$ cat src/rtl/clk_enable_gen.sv
// clk_enable_gen: builds the processor's one-cycle clock-enable strobe from the
// board mode switches and the step button. The switches and the button are
// synchronized first. The button is debounced into one pulse per press. In
// free-run mode, a selectable divider of clk produces periodic strobes instead.
module clk_enable_gen #(
  parameter int CLK_HZ          = 10_000_000,
  parameter int DEBOUNCE_CYCLES = 100_000
) (
  input  logic       clk,
  input  logic       rst_n,
  input  logic [3:0] mode,
  input  logic       step,
  output logic       enable,
  output logic       run
);

  localparam int DIV_W = (CLK_HZ > 1) ? $clog2(CLK_HZ + 1) : 1;
  localparam int DB_W  = (DEBOUNCE_CYCLES > 1) ? $clog2(DEBOUNCE_CYCLES + 1) : 1;
  localparam logic [DB_W-1:0] DB_LAST = DB_W'(DEBOUNCE_CYCLES - 1);

  // Period in clk cycles for rate code n: CLK_HZ / 10^(n-1), never below 1.
  function automatic int rate_div(input int code);
    int d;
    d = CLK_HZ;
    for (int i = 1; i < code; i++) d = d / 10;
    if (d < 1) d = 1;
    return d;
  endfunction

  typedef enum logic [1:0] {
    IDLE,
    PRESS_WAIT,
    HELD,
    RELEASE_WAIT
  } db_state_t;

  logic [3:0]       mode_meta;
  logic [3:0]       mode_s;
  logic             step_meta;
  logic             step_s;
  logic [DIV_W-1:0] div_last_lut [8];
  logic [2:0]       rate_code;
  logic             mode_change;
  logic             div_active;
  logic             tick;
  logic [DIV_W-1:0] div_cnt_reg;
  db_state_t        state_reg;
  db_state_t        state_next;
  logic [DB_W-1:0]  db_cnt_reg;
  logic [DB_W-1:0]  db_cnt_next;
  logic             step_pulse;
  logic             enable_next;

  // Two-flop synchronizers for the raw switches and the button.
  always_ff @(posedge clk or negedge rst_n) begin
    if (!rst_n) begin
      mode_meta <= 4'b0000;
      mode_s    <= 4'b0000;
      step_meta <= 1'b0;
      step_s    <= 1'b0;
    end else begin
      mode_meta <= mode;
      mode_s    <= mode_meta;
      step_meta <= step;
      step_s    <= step_meta;
    end
  end

  assign run       = mode_s[3];
  assign rate_code = mode_s[2:0];

  // Terminal count (period - 1) for each rate code. Entry 0 is never used,
  // because code 0 pauses the divider.
  generate
    for (genvar gi = 0; gi < 8; gi++) begin : g_div_lut
      assign div_last_lut[gi] = DIV_W'(rate_div(gi) - 1);
    end
  endgenerate

  // A change of any switch bit is visible one cycle before it lands in
  // mode_s. Clearing the counter on that cycle gives the new rate a full fresh
  // period. It also swallows a tick that coincides with the switch.
  assign mode_change = (mode_meta != mode_s);
  assign div_active  = run && (rate_code != 3'd0) && !mode_change;
  assign tick        = div_active && (div_cnt_reg == div_last_lut[rate_code]);

  // Free-run divider: counts while active, wraps on tick, otherwise held at 0.
  always_ff @(posedge clk or negedge rst_n) begin
    if (!rst_n) begin
      div_cnt_reg <= '0;
    end else if (!div_active || tick) begin
      div_cnt_reg <= '0;
    end else begin
      div_cnt_reg <= div_cnt_reg + DIV_W'(1);
    end
  end

  // Debounce FSM state and stable-cycle counter.
  always_ff @(posedge clk or negedge rst_n) begin
    if (!rst_n) begin
      state_reg  <= IDLE;
      db_cnt_reg <= '0;
    end else begin
      state_reg  <= state_next;
      db_cnt_reg <= db_cnt_next;
    end
  end

  // Debounce next-state: accept a level only after it has been stable long
  // enough. Pulse once on an accepted press.
  always_comb begin
    state_next  = state_reg;
    db_cnt_next = db_cnt_reg;
    step_pulse  = 1'b0;
    case (state_reg)
      IDLE: begin
        if (step_s) begin
          state_next  = PRESS_WAIT;
          db_cnt_next = '0;
        end
      end
      PRESS_WAIT: begin
        if (!step_s) begin
          state_next = IDLE;
        end else if (db_cnt_reg == DB_LAST) begin
          state_next = HELD;
          step_pulse = 1'b1;
        end else begin
          db_cnt_next = db_cnt_reg + DB_W'(1);
        end
      end
      HELD: begin
        if (!step_s) begin
          state_next  = RELEASE_WAIT;
          db_cnt_next = '0;
        end
      end
      RELEASE_WAIT: begin
        if (step_s) begin
          state_next = HELD;
        end else if (db_cnt_reg == DB_LAST) begin
          state_next = IDLE;
        end else begin
          db_cnt_next = db_cnt_reg + DB_W'(1);
        end
      end
      default: begin
        state_next = IDLE;
      end
    endcase
  end

  // A press is dropped if run is about to rise on the same cycle.
  assign enable_next = (run && tick) || (!run && step_pulse && !mode_meta[3]);

  // Registered strobe output.
  always_ff @(posedge clk or negedge rst_n) begin
    if (!rst_n) begin
      enable <= 1'b0;
    end else begin
      enable <= enable_next;
    end
  end

endmodule

$ cat config.mk
export PLATFORM = ihp-sg13g2
export DESIGN_NAME = clk_enable_gen
export DESIGN_NICKNAME = d
export VERILOG_FILES = /design/src/rtl/clk_enable_gen.sv
export SDC_FILE = /design/constraint.sdc
export NUM_CORES = 1
export LEC_CHECK = 0
export BUFFER_PORTS_ARGS = -buffer_cell sg13g2_buf_2
export CAP_MARGIN = 20
export CORE_UTILIZATION = 55
export DETAILED_ROUTE_END_ITERATION = 16
export PLACE_DENSITY = 0.86
export SLEW_MARGIN = 20
export SYNTH_ARGS = -nofsm -noshare
export SYNTH_HDL_FRONTEND = slang
export SYNTH_SLANG_ARGS = --single-unit
$ cat constraint.sdc
create_clock -name clk -period 1.43 [get_ports clk]
set_clock_uncertainty 0.15 [all_clocks]
set_input_delay 0.0715 -clock clk [delete_from_list [all_inputs] [get_ports clk]]
set_output_delay 0.0715 -clock clk [all_outputs]
set_load 0.02 [all_outputs]
---- Word-level counts from Yosys, hierarchy flattened ----
Memory sizes are Yosys's and may differ from the RTL's.
Index checks and enable logic that the tools add are counted.
storage, ports and cells
  memory bits (read-only) ................. 192
  word-level logic and storage cells ...... 60
  flip-flop bits (word level) ............. 54
  output and inout port bits .............. 2
  input bits .............................. 7
  memories ................................ 1
operators by class
  eq/ne operators ......................... 12
  bitwise logic cells ..................... 1
  add/sub/neg operators ................... 2
  multiplexer cells ....................... 19
  $lt $le $gt $ge ......................... 1
  reduce and logical (&&, ||, !) cells .... 16
memories
  memory           depth  width  read ports  clocked after memory_dff  write ports  line  source
  (no name shown)  8      24     1           0                         0            85    assign tick = div_active && (div_cnt_reg == div_last_lut[rate_code]);
operators with widths
  operator                                                                count
  17-bit 2-to-1 mux                                                       5
  24-bit 2-to-1 mux                                                       3
  17-bit one-hot mux with 4 select lines                                  1
  24-bit by 1-bit adder with 24-bit output (second input constant)        1
  24-bit equality test                                                    1
  17-bit by 1-bit adder with 17-bit output (second input constant)        1
  17-bit equality test (second input constant)                            1
  2-bit 2-to-1 mux                                                        6
  2-bit inequality test (second input constant)                           4
  2-bit one-hot mux with 4 select lines                                   1
  4-bit AND reduction                                                     2
  1-bit logical AND                                                       6
  3-bit inequality test (second input constant)                           2
  2-bit equality test (second input constant)                             2
  4-bit greater-or-equal comparator (second input constant)               1
  1-bit zero test                                                         4
  4-bit inequality test                                                   1
  3-bit NOT with 4-bit output                                             1
  1-bit 2-to-1 mux                                                        3
  3-bit nonzero test                                                      1
  2-bit by 1-bit equality test with 1-bit output (second input constant)  1
  2-bit zero test                                                         1
  1-bit logical OR                                                        2

---- Depth between registers and ports, before layout ----
Gate-level depths: netlist of the first run.
  depth in word-level cells ............... 8
  mapped depth ............................ 8

---- Least setup slack after synthesis of the first run ----
Ideal clock, no wire load.
  path type ............................... flip-flop to flip-flop
  start point ............................. reg div_cnt_reg[1]
  end point ............................... reg div_cnt_reg[23]
  data arrival time ....................... 1.219 ns
  cell stages (with the launch flop) ...... 7
  setup slack ............................. -0.066 ns
  required time ........................... 1.153 ns
  cell sequence ........................... dfrbpq_1 nand4_1 nor3_2 and4_2 nand4_1 xor2_1 nor3_2
on the way
  word-level cells in the longest chain between the ends .. 4
RTL lines
  what                                                                                              line  source
  start: declaration                                                                                46    logic [DIV_W-1:0] div_cnt_reg;
  start signal: assignment                                                                          94    div_cnt_reg <= div_cnt_reg + DIV_W'(1);
  parallel branches: the longest is 3 deep, another holds 24-bit by 1-bit adder with 24-bit output  n/a
  24-bit 2-to-1 mux (*)                                                                             91    end else if (!div_active || tick) begin
Every way passes the cells marked *.
A chain may end at the register's enable or synchronous reset.

---- Worst setup path in the final report of the first run ----
  start point ............................. reg mode_s[2]
  end point ............................... reg div_cnt_reg[16]
on the way
  word-level cells in the longest chain between the ends .. 8
RTL lines
  what                                                   line  source
  start: declaration                                     38    logic [3:0] mode_s;
  start signal: assignment                               63    mode_s <= mode_meta;
  3-bit NOT with 4-bit output (implied by the code)      85
  memory 8 x 24 bit                                      n/a
  24-bit 2-to-1 mux (implied by the code) (2 in series)  85
  24-bit equality test                                   85
  1-bit logical AND                                      85
  1-bit logical OR (*)                                   91
  24-bit 2-to-1 mux (*)                                  91
Mark *: on every way between the ends. The rest lies on a longest branch, timed or not. The select of a mux whose other input is x is not followed.

==> qor.csv, run 1 <==
stage;metric;value;unit
detailed_routing;wl on Metal2;4970;µm
yosys;FF+latch count, synth;54;
global_routing;overall routing resource usage;7.51;%
yosys;Yosys Warn Count;1;
detailed_routing;Via density;6.16;
cells_and_area;NumNets Final;378;
yosys;synth unique cells;30;
sta;Slew @ Worst Pin;0.227;ns
setup_path;Largest stage delay, worst path;0.23;ns
cells_and_area;area grow syn2layout;18.4;%
sta;setup violators final;21;
floorplanning;I/O Pins;9;
power_and_ir_drop;P_leak;203;nW
cells_and_area;number of flip-flops in the largest register;24;
detailed_routing;post-DR wirelength/cell;23.3;µm
job;Max Cap Viol;0;
setup_path;Buf/Inv on CP;2;
yosys;syn_area_per_cell;17.3;µm²
floorplanning;Initial Utilization;58.3;%
sta;Setup WS post-layout;-0.0571;ns
floorplanning;Tap Cells;0;
cells_and_area;ant diodes;0;
global_routing;largest net degree at the start of global routing;9;
cells_and_area;fraction of layout cells with a size suffix above 1;17.0;%
global_routing;initial antenna violation count;0;
yosys;Seq/Total Area, Yosys;52.6;%
yosys;synthesized area;0.00503;mm²
cts;clock latency on the worst-skew pair;0.24;ns
cts;number of H-tree levels;3;
detailed_routing;DRT Pass-1 Iters;4;
global_routing;vias in the first global route;2240;
cts;CTS root buffer;buf_4;
floorplanning;die area;0.0171;mm²
sta;Max Fclk;0.672;GHz
power_and_ir_drop;Final Total Pwr;0.00289;W
yosys;Main synth FF type;dfrbpq_1;
setup_path;Slowest cell on crit path;or4_1;
place;Final GP Congestion;0.460;
floorplanning;# rows;24;
floorplanning;Die Span Y;131;µm
place;dpl hpwl;6250;µm
sta;Final Hold Viols;0;
sta;max-fanout violation count;0;
cts;TritonCTS clock tree;done;
power_and_ir_drop;Worst VDD drop;0.00484;V
cts;Worst-path clk slew;0.06;ns
place;# port buffers;8;
sta;fin crit share;104;%
yosys;Net Count, Synth;297;
outcome;failing checks;negative setup slack;
global_routing;GRT overflow;0;
cts;CTS sink cnt;54;
detailed_routing;max layer used;Metal4;
sta;fin crit period;1.49;ns
global_routing;first-pass GRT wire length;14500;µm
setup_path;WP data required;1.40;ns
detailed_routing;DRC viols;0;
cells_and_area;Post-Route Utilization;69.0;%
sta;relative slew slack;90.9;%
sta;Slew Limit Fails;0;
hold_path;Hold Crit Class;reg -> reg;
setup_path;crit path kind;reg -> reg;
detailed_routing;ANT nets after route;0;
detailed_routing;DRT Wirelength;8770;µm
detailed_routing;via count;2317;
detailed_routing;initial drt markers;186;
outcome;status;complete, but fails checks;
sta;RSZ-0062 raised after global routing;yes;
setup_path;CP Launch Type;flop;
detailed_routing;Metal4 WL post-DR;604;µm
setup_path;WP data arrival;1.46;ns
setup_path;Setup crit end kind;flop;
cts;CTS Buf Count;9;
detailed_routing;Metal3 WL;3200;µm
power_and_ir_drop;ratio of total power to cell area;486;mW/mm²
cts;clk buf depth;2;
setup_path;critical path's top delay family;simple AND/OR/NAND/NOR gates;
setup_path;critical path, cell by cell;buf_2 > or2_1 > o21ai_1 > a22oi_1 > or4_1 > nor4_2 > buf_4 > nor3_1;
setup_path;crit-path max FO;7;
floorplanning;Die X;131;µm
floorplanning;Core Box Area;0.00862;mm²
yosys;gate count of the mapped netlist;290;
[cells in the mapped netlist, types with 4 or more instances]
library cell	count	area share, %
dfrbpq_1	54	53
nor2_1	37	5.3
nor3_1	29	5.2
xnor2_1	24	6.9
xor2_1	20	5.8
nand2_1	18	2.6
inv_1	14	1.5
nand3_1	12	2.2
nor4_1	10	2.2
o21ai_1	9	1.6
nand4_1	8	1.7
nand2b_1	7	1.3
and2_1	6	1.1
buf_1	6	0.87
and3_1	4	1.0
buf_2	4	0.72
[report_power, final]
part / switching [W] / internal [W]
Combinational: 0.0000889 / 0.0000716
Sequential: 0.0000271 / 0.00209
Clock: 0.000334 / 0.000276
Total: 0.000450 / 0.00244
[cells in the final DEF, fill, tap and decap left out, types with 3 or more instances in the layout]
master         count
a21oi_1            3
and2_1             6
nor3_2             9
inv_1             16
buf_4             13
and3_1             3
dlygate4sd3_1      6
nand2b_1           6
a221oi_1           3
o21ai_1            9
nand4_1            8
nor2b_1            3
dfrbpq_1          42
xnor2_1           24
nand3_1           12
nor4_1             7
nand3b_1           3
buf_1             55
xor2_1            20
buf_2             19
nor3_1            23
nand2_1           17
a22oi_1            3
dfrbpq_2          12
nor2_1            36
nor4_2             5
[layer usage]
| metal | vias up | global-route usage [%] |
|---|---|---|
| Metal5 | - | 0 |
| Metal4 | 0 | 0.274 |
| Metal3 | 92 | 9.96 |
| Metal2 | 1018 | 21.3 |
| Metal1 | 1207 | - |
[what timing repair did]
item | CTS | global route
hold buffers | 6 | 0
endpoints found under the hold margin | 7 | 0
endpoints found under the setup margin | 24 | 37
gates resized for setup | 12 | 16
pin swaps | 10 | 18
setup buffers | 4 | 9
[path summary, 6_finish.rpt]
| kind | start | cells past startpoint | slack, ns | end |
|---|---|---|---|---|
| setup / recovery | mode_s[2]$_DFF_PN0_ | 8 | -0.06 | div_cnt_reg[16]$_DFF_PN0_ |
| hold reg to reg | step_meta$_DFF_PN0_ | 0 | 0.05 | step_s$_DFF_PN0_ |
| max in group asynchronous | rst_n | 4 | 0.42 | mode_s[1]$_DFF_PN0_ |
| min in group asynchronous | rst_n | 2 | 0.28 | div_cnt_reg[10]$_DFF_PN0_ |
| hold / removal | step_meta$_DFF_PN0_ | 0 | 0.05 | step_s$_DFF_PN0_ |
| setup reg to reg | mode_s[2]$_DFF_PN0_ | 8 | -0.06 | div_cnt_reg[16]$_DFF_PN0_ |
[final cells by class]
| type | count | area, µm² |
|---|---|---|
| Clock buffer | 14 | 167 |
| Clock inverter | 2 | 10.9 |
| Fill cell | 379 | 2670 |
| Inverter | 14 | 76.2 |
| Multi-Input combinational cell | 212 | 2320 |
| Sequential cell | 54 | 2670 |
| Timing Repair Buffer | 80 | 715 |
[logic make-up (layout without fill, tap and decap cells)]
family                    after synthesis  in the layout  share of synthesized area [%]
and+or+nand+nor                       148            148                           27.3
DFF                                    54             54                           52.6
xor gates and xnor gates               44             44                           12.7
buffers and inverters                  24            110                           3.10
AOI/OAI and AO/OA                      19             19                           3.93
muxes                                   1              1                          0.361
[per-stage QoR]
| stage | instance area (µm²) | TNS (ns) | instances | setup slack [ns] | hold slack [ns] |
|---|---|---|---|---|---|
| after floorplan | 5030 | 0 | 290 | 0.0141 | -0.0463 |
| after global placement | 5450 | -1.67 | 342 | -0.0926 | 0.0123 |
| after detailed placement | 5450 | -2.50 | 342 | -0.136 | 0.0127 |
| after CTS | 5810 | -0.463 | 368 | -0.0306 | 0.0506 |
| after global routing | 5950 | -3.17 | 376 | -0.160 | 0.0578 |
| final | 5950 | -0.961 | 376 | -0.0571 | 0.0487 |
[worst reg2reg max path, delay by kind of cell, from the launching register on]
family	cells	stage delay, ns
simple gates	4	0.58
buf+inv	2	0.30
flops	1	0.21
compound gates	2	0.13
Note: power is estimated with default switching activity, not from simulation.
==> inputs of run 2 (changes only) <==
--- a/config.mk
+++ b/config.mk
@@ -10,6 +10,7 @@
 export CORE_UTILIZATION = 55
 export DETAILED_ROUTE_END_ITERATION = 16
 export PLACE_DENSITY = 0.86
+export REMOVE_ABC_BUFFERS = 1
 export SLEW_MARGIN = 20
 export SYNTH_ARGS = -nofsm -noshare
 export SYNTH_HDL_FRONTEND = slang
==> run 2 against run 1 <==
Effect of this change: the flow still finishes with violations (negative setup slack); hold slack improved by 0.0057 ns; power decreased by 1.5%; register-to-register slack got worse by 0.10 ns; wire length increased by 24%; maximum frequency decreased by 6.4%; non-clock buffer count increased by 4; critical path type unchanged; critical endpoint is now div_cnt_reg[8]$_DFF_PN0_.
==> qor.csv, run 2 (synthesis gave the netlist of run 1 again) <==
stage;metric;value;unit;change
cts;CTS Buf Count;9;;unchanged
outcome;failing checks;negative setup slack;;
global_routing;vias in the first global route;2301;;+2.7%
setup_path;Slowest cell on crit path;buf_1;;
detailed_routing;via count;2651;;+14%
cts;TritonCTS clock tree;done;;
power_and_ir_drop;P_leak;205;nW;+1.1%
cts;clock latency on the worst-skew pair;0.23;ns;about the same
floorplanning;# rows;24;;unchanged
detailed_routing;DRC viols;0;;unchanged
setup_path;Buf/Inv on CP;2;;unchanged
cells_and_area;fraction of layout cells with a size suffix above 1;18.9;%;+1.9 points
cts;clk buf depth;2;;unchanged
floorplanning;Die X;131;µm;unchanged
power_and_ir_drop;Worst VDD drop;0.00503;V;+4.0%
sta;Max Fclk;0.630;GHz;-6.4%
place;Final GP Congestion;0.485;;+5.4%
cells_and_area;Cell Count, Final, Fillers Out;375;;-0.27%
cells_and_area;NumNets Final;382;;+1.1%
setup_path;Largest stage delay, worst path;0.27;ns;+0.04 ns
cells_and_area;highest-count cells in the layout ignoring fill and taps;51 x buf_1, 46 x dfrbpq_1, 36 x nor2_1;;
cts;Worst-path clk slew;0.05;ns;about the same
setup_path;Setup crit end kind;flop;;
setup_path;CP Launch Type;flop;;
cts;CTS sink cnt;54;;unchanged
setup_path;WP data required;1.37;ns;-0.03 ns
global_routing;initial antenna violation count;0;;unchanged
floorplanning;I/O Pins;9;;unchanged
power_and_ir_drop;ratio of total power to cell area;474;mW/mm²;-2.5%
setup_path;WP data arrival;1.53;ns;+0.07 ns
cells_and_area;area grow syn2layout;19.5;%;
outcome;status;complete, but fails checks;;
place;Cells after DPL;345;;+0.88%
detailed_routing;post-DR wirelength/cell;29.1;µm;+25%
sta;Slew @ Worst Pin;0.362;ns;+0.134 ns
floorplanning;die area;0.0171;mm²;unchanged
place;Placed Instance Area;0.00546;mm²;+0.33%
detailed_routing;initial drt markers;306;;+65%
detailed_routing;ANT nets after route;0;;unchanged
global_routing;largest net degree at the start of global routing;9;;unchanged
sta;max-fanout violation count;0;;unchanged
floorplanning;Tap Cells;0;;unchanged
cts;number of H-tree levels;3;;unchanged
setup_path;crit path kind;reg -> reg;;
cells_and_area;post-route design area;0.00601;mm²;+0.98%
setup_path;crit-path max FO;8;;+1
cts;CTS root buffer;buf_4;;
floorplanning;Core Box Area;0.00862;mm²;unchanged
sta;setup violators final;24;;+14%
sta;fin crit period;1.59;ns;+0.101 ns
job;Max Cap Viol;0;;unchanged
detailed_routing;DRT Wirelength;10900;µm;+24%
global_routing;GRT overflow;0;;unchanged
global_routing;first-pass GRT wire length;14400;µm;-0.74%
floorplanning;Die Span Y;131;µm;unchanged
setup_path;critical path's top delay family;simple AND/OR/NAND/NOR gates;;
sta;Slew Limit Fails;0;;unchanged
sta;RSZ-0062 raised after global routing;yes;;
place;dpl hpwl;6090;µm;-2.5%
cells_and_area;ant diodes;0;;unchanged
cells_and_area;number of flip-flops in the largest register;24;;unchanged
floorplanning;Initial Utilization;58.3;%;unchanged
detailed_routing;DRT Pass-1 Iters;4;;unchanged
sta;Setup WS post-layout;-0.158;ns;-0.101 ns
sta;Final Hold Viols;0;;unchanged
setup_path;critical path, cell by cell;buf_2 > nand2b_1 > nand3_1 > nor3_1 > o21ai_1 > buf_1 > nor3_2;;
place;# port buffers;8;;unchanged
sta;relative slew slack;85.6;%;-5.4 points
global_routing;overall routing resource usage;7.41;%;-0.10 points
sta;fin crit share;111;%;+7.1 points
cells_and_area;commonest non-fill, non-tap cell in the layout;buf_1;;
detailed_routing;Via density;7.07;;+15%
hold_path;Hold Crit Class;reg -> reg;;
-- run 2: cell types whose count changed in the layout (fill, tap and decap cells not counted), moves of 2 or more --
cell and change:
buf_1 -4, buf_2 +4, buf_4 -3, buf_8 +2, dfrbpq_1 +4, dfrbpq_2 -4
nor3_1 -6, nor3_2 +6
-- run 2: path summary, 6_finish.rpt --
kind	start	to	slack (ns)	cells past startpoint
min in group asynchronous	rst_n	enable$_DFF_PN0_	0.33	2
max in group asynchronous	rst_n	db_cnt_reg[9]$_DFFE_PN0P_	0.41	4
worst min register to register	step_meta$_DFF_PN0_	step_s$_DFF_PN0_	0.05	0
worst max register to register	mode_s[1]$_DFF_PN0_	div_cnt_reg[8]$_DFF_PN0_	-0.16	7
worst min-delay path	step_meta$_DFF_PN0_	step_s$_DFF_PN0_	0.05	0
worst max-delay path	mode_s[1]$_DFF_PN0_	div_cnt_reg[8]$_DFF_PN0_	-0.16	7
-- run 2: area by class of cell --
type / instances / area [µm²]
multi-input combinational: 212 / 2370
fill: 346 / 2610
inverter: 14 / 78.0
clock inverter: 2 / 10.9
timing repair buffer: 84 / 762
clock buffer: 9 / 131
sequential: 54 / 2660
-- run 2: through the flow --
| stage | setup TNS (ns) | utilization (%) | setup slack (ns) | hold slack (ns) | power (W) |
|---|---|---|---|---|---|
| global route | -4.33 | 69.7 | -0.231 | 0.0647 | 0.00291 |
| CTS | -0.879 | 67.3 | -0.0643 | 0.0590 | 0.00283 |
| detailed placement | -3.29 | 63.4 | -0.188 | 0.0125 | 0.00228 |
| floorplan | -13.91 | - | -0.693 | -0.0463 | 0.00221 |
| finish | -2.09 | 69.7 | -0.158 | 0.0544 | 0.00285 |
| global placement | -2.29 | 63.4 | -0.123 | 0.0127 | 0.00227 |
-- run 2: what timing repair did --
action | 4_1_cts | 5_1_grt
hold endpoints to repair | 9 | 0
pin swaps | 2 | 25
setup buffers | 1 | 13
hold buffers | 6 | 0
setup endpoints to repair | 21 | 33
gates resized for setup | 15 | 24
-- run 2: worst register-to-register path, stage delays in order, from the launching register on --
cell      delay, ns
dfrbpq_2       0.23
buf_2          0.12
nand2b_1       0.06
nand3_1        0.09
nor3_1         0.14
o21ai_1        0.23
buf_1          0.27
nor3_2         0.15
-- run 2: layer usage --
layer   track usage, %  vias to the layer above  routed length, µm
Metal2            20.4                     1282               5700
Metal3            10.1                      159               4090
Metal1               -                     1210                  -
Metal5               0                        -                  0
Metal4           0.493                        0               1110
-- run 2: report_power, final --
group	internal [W]	switching (W)	total, W
registers	0.00209	0.0000284	0.00212
clock network	0.000237	0.000320	0.000557
logic	0.0000742	0.0000995	0.000174
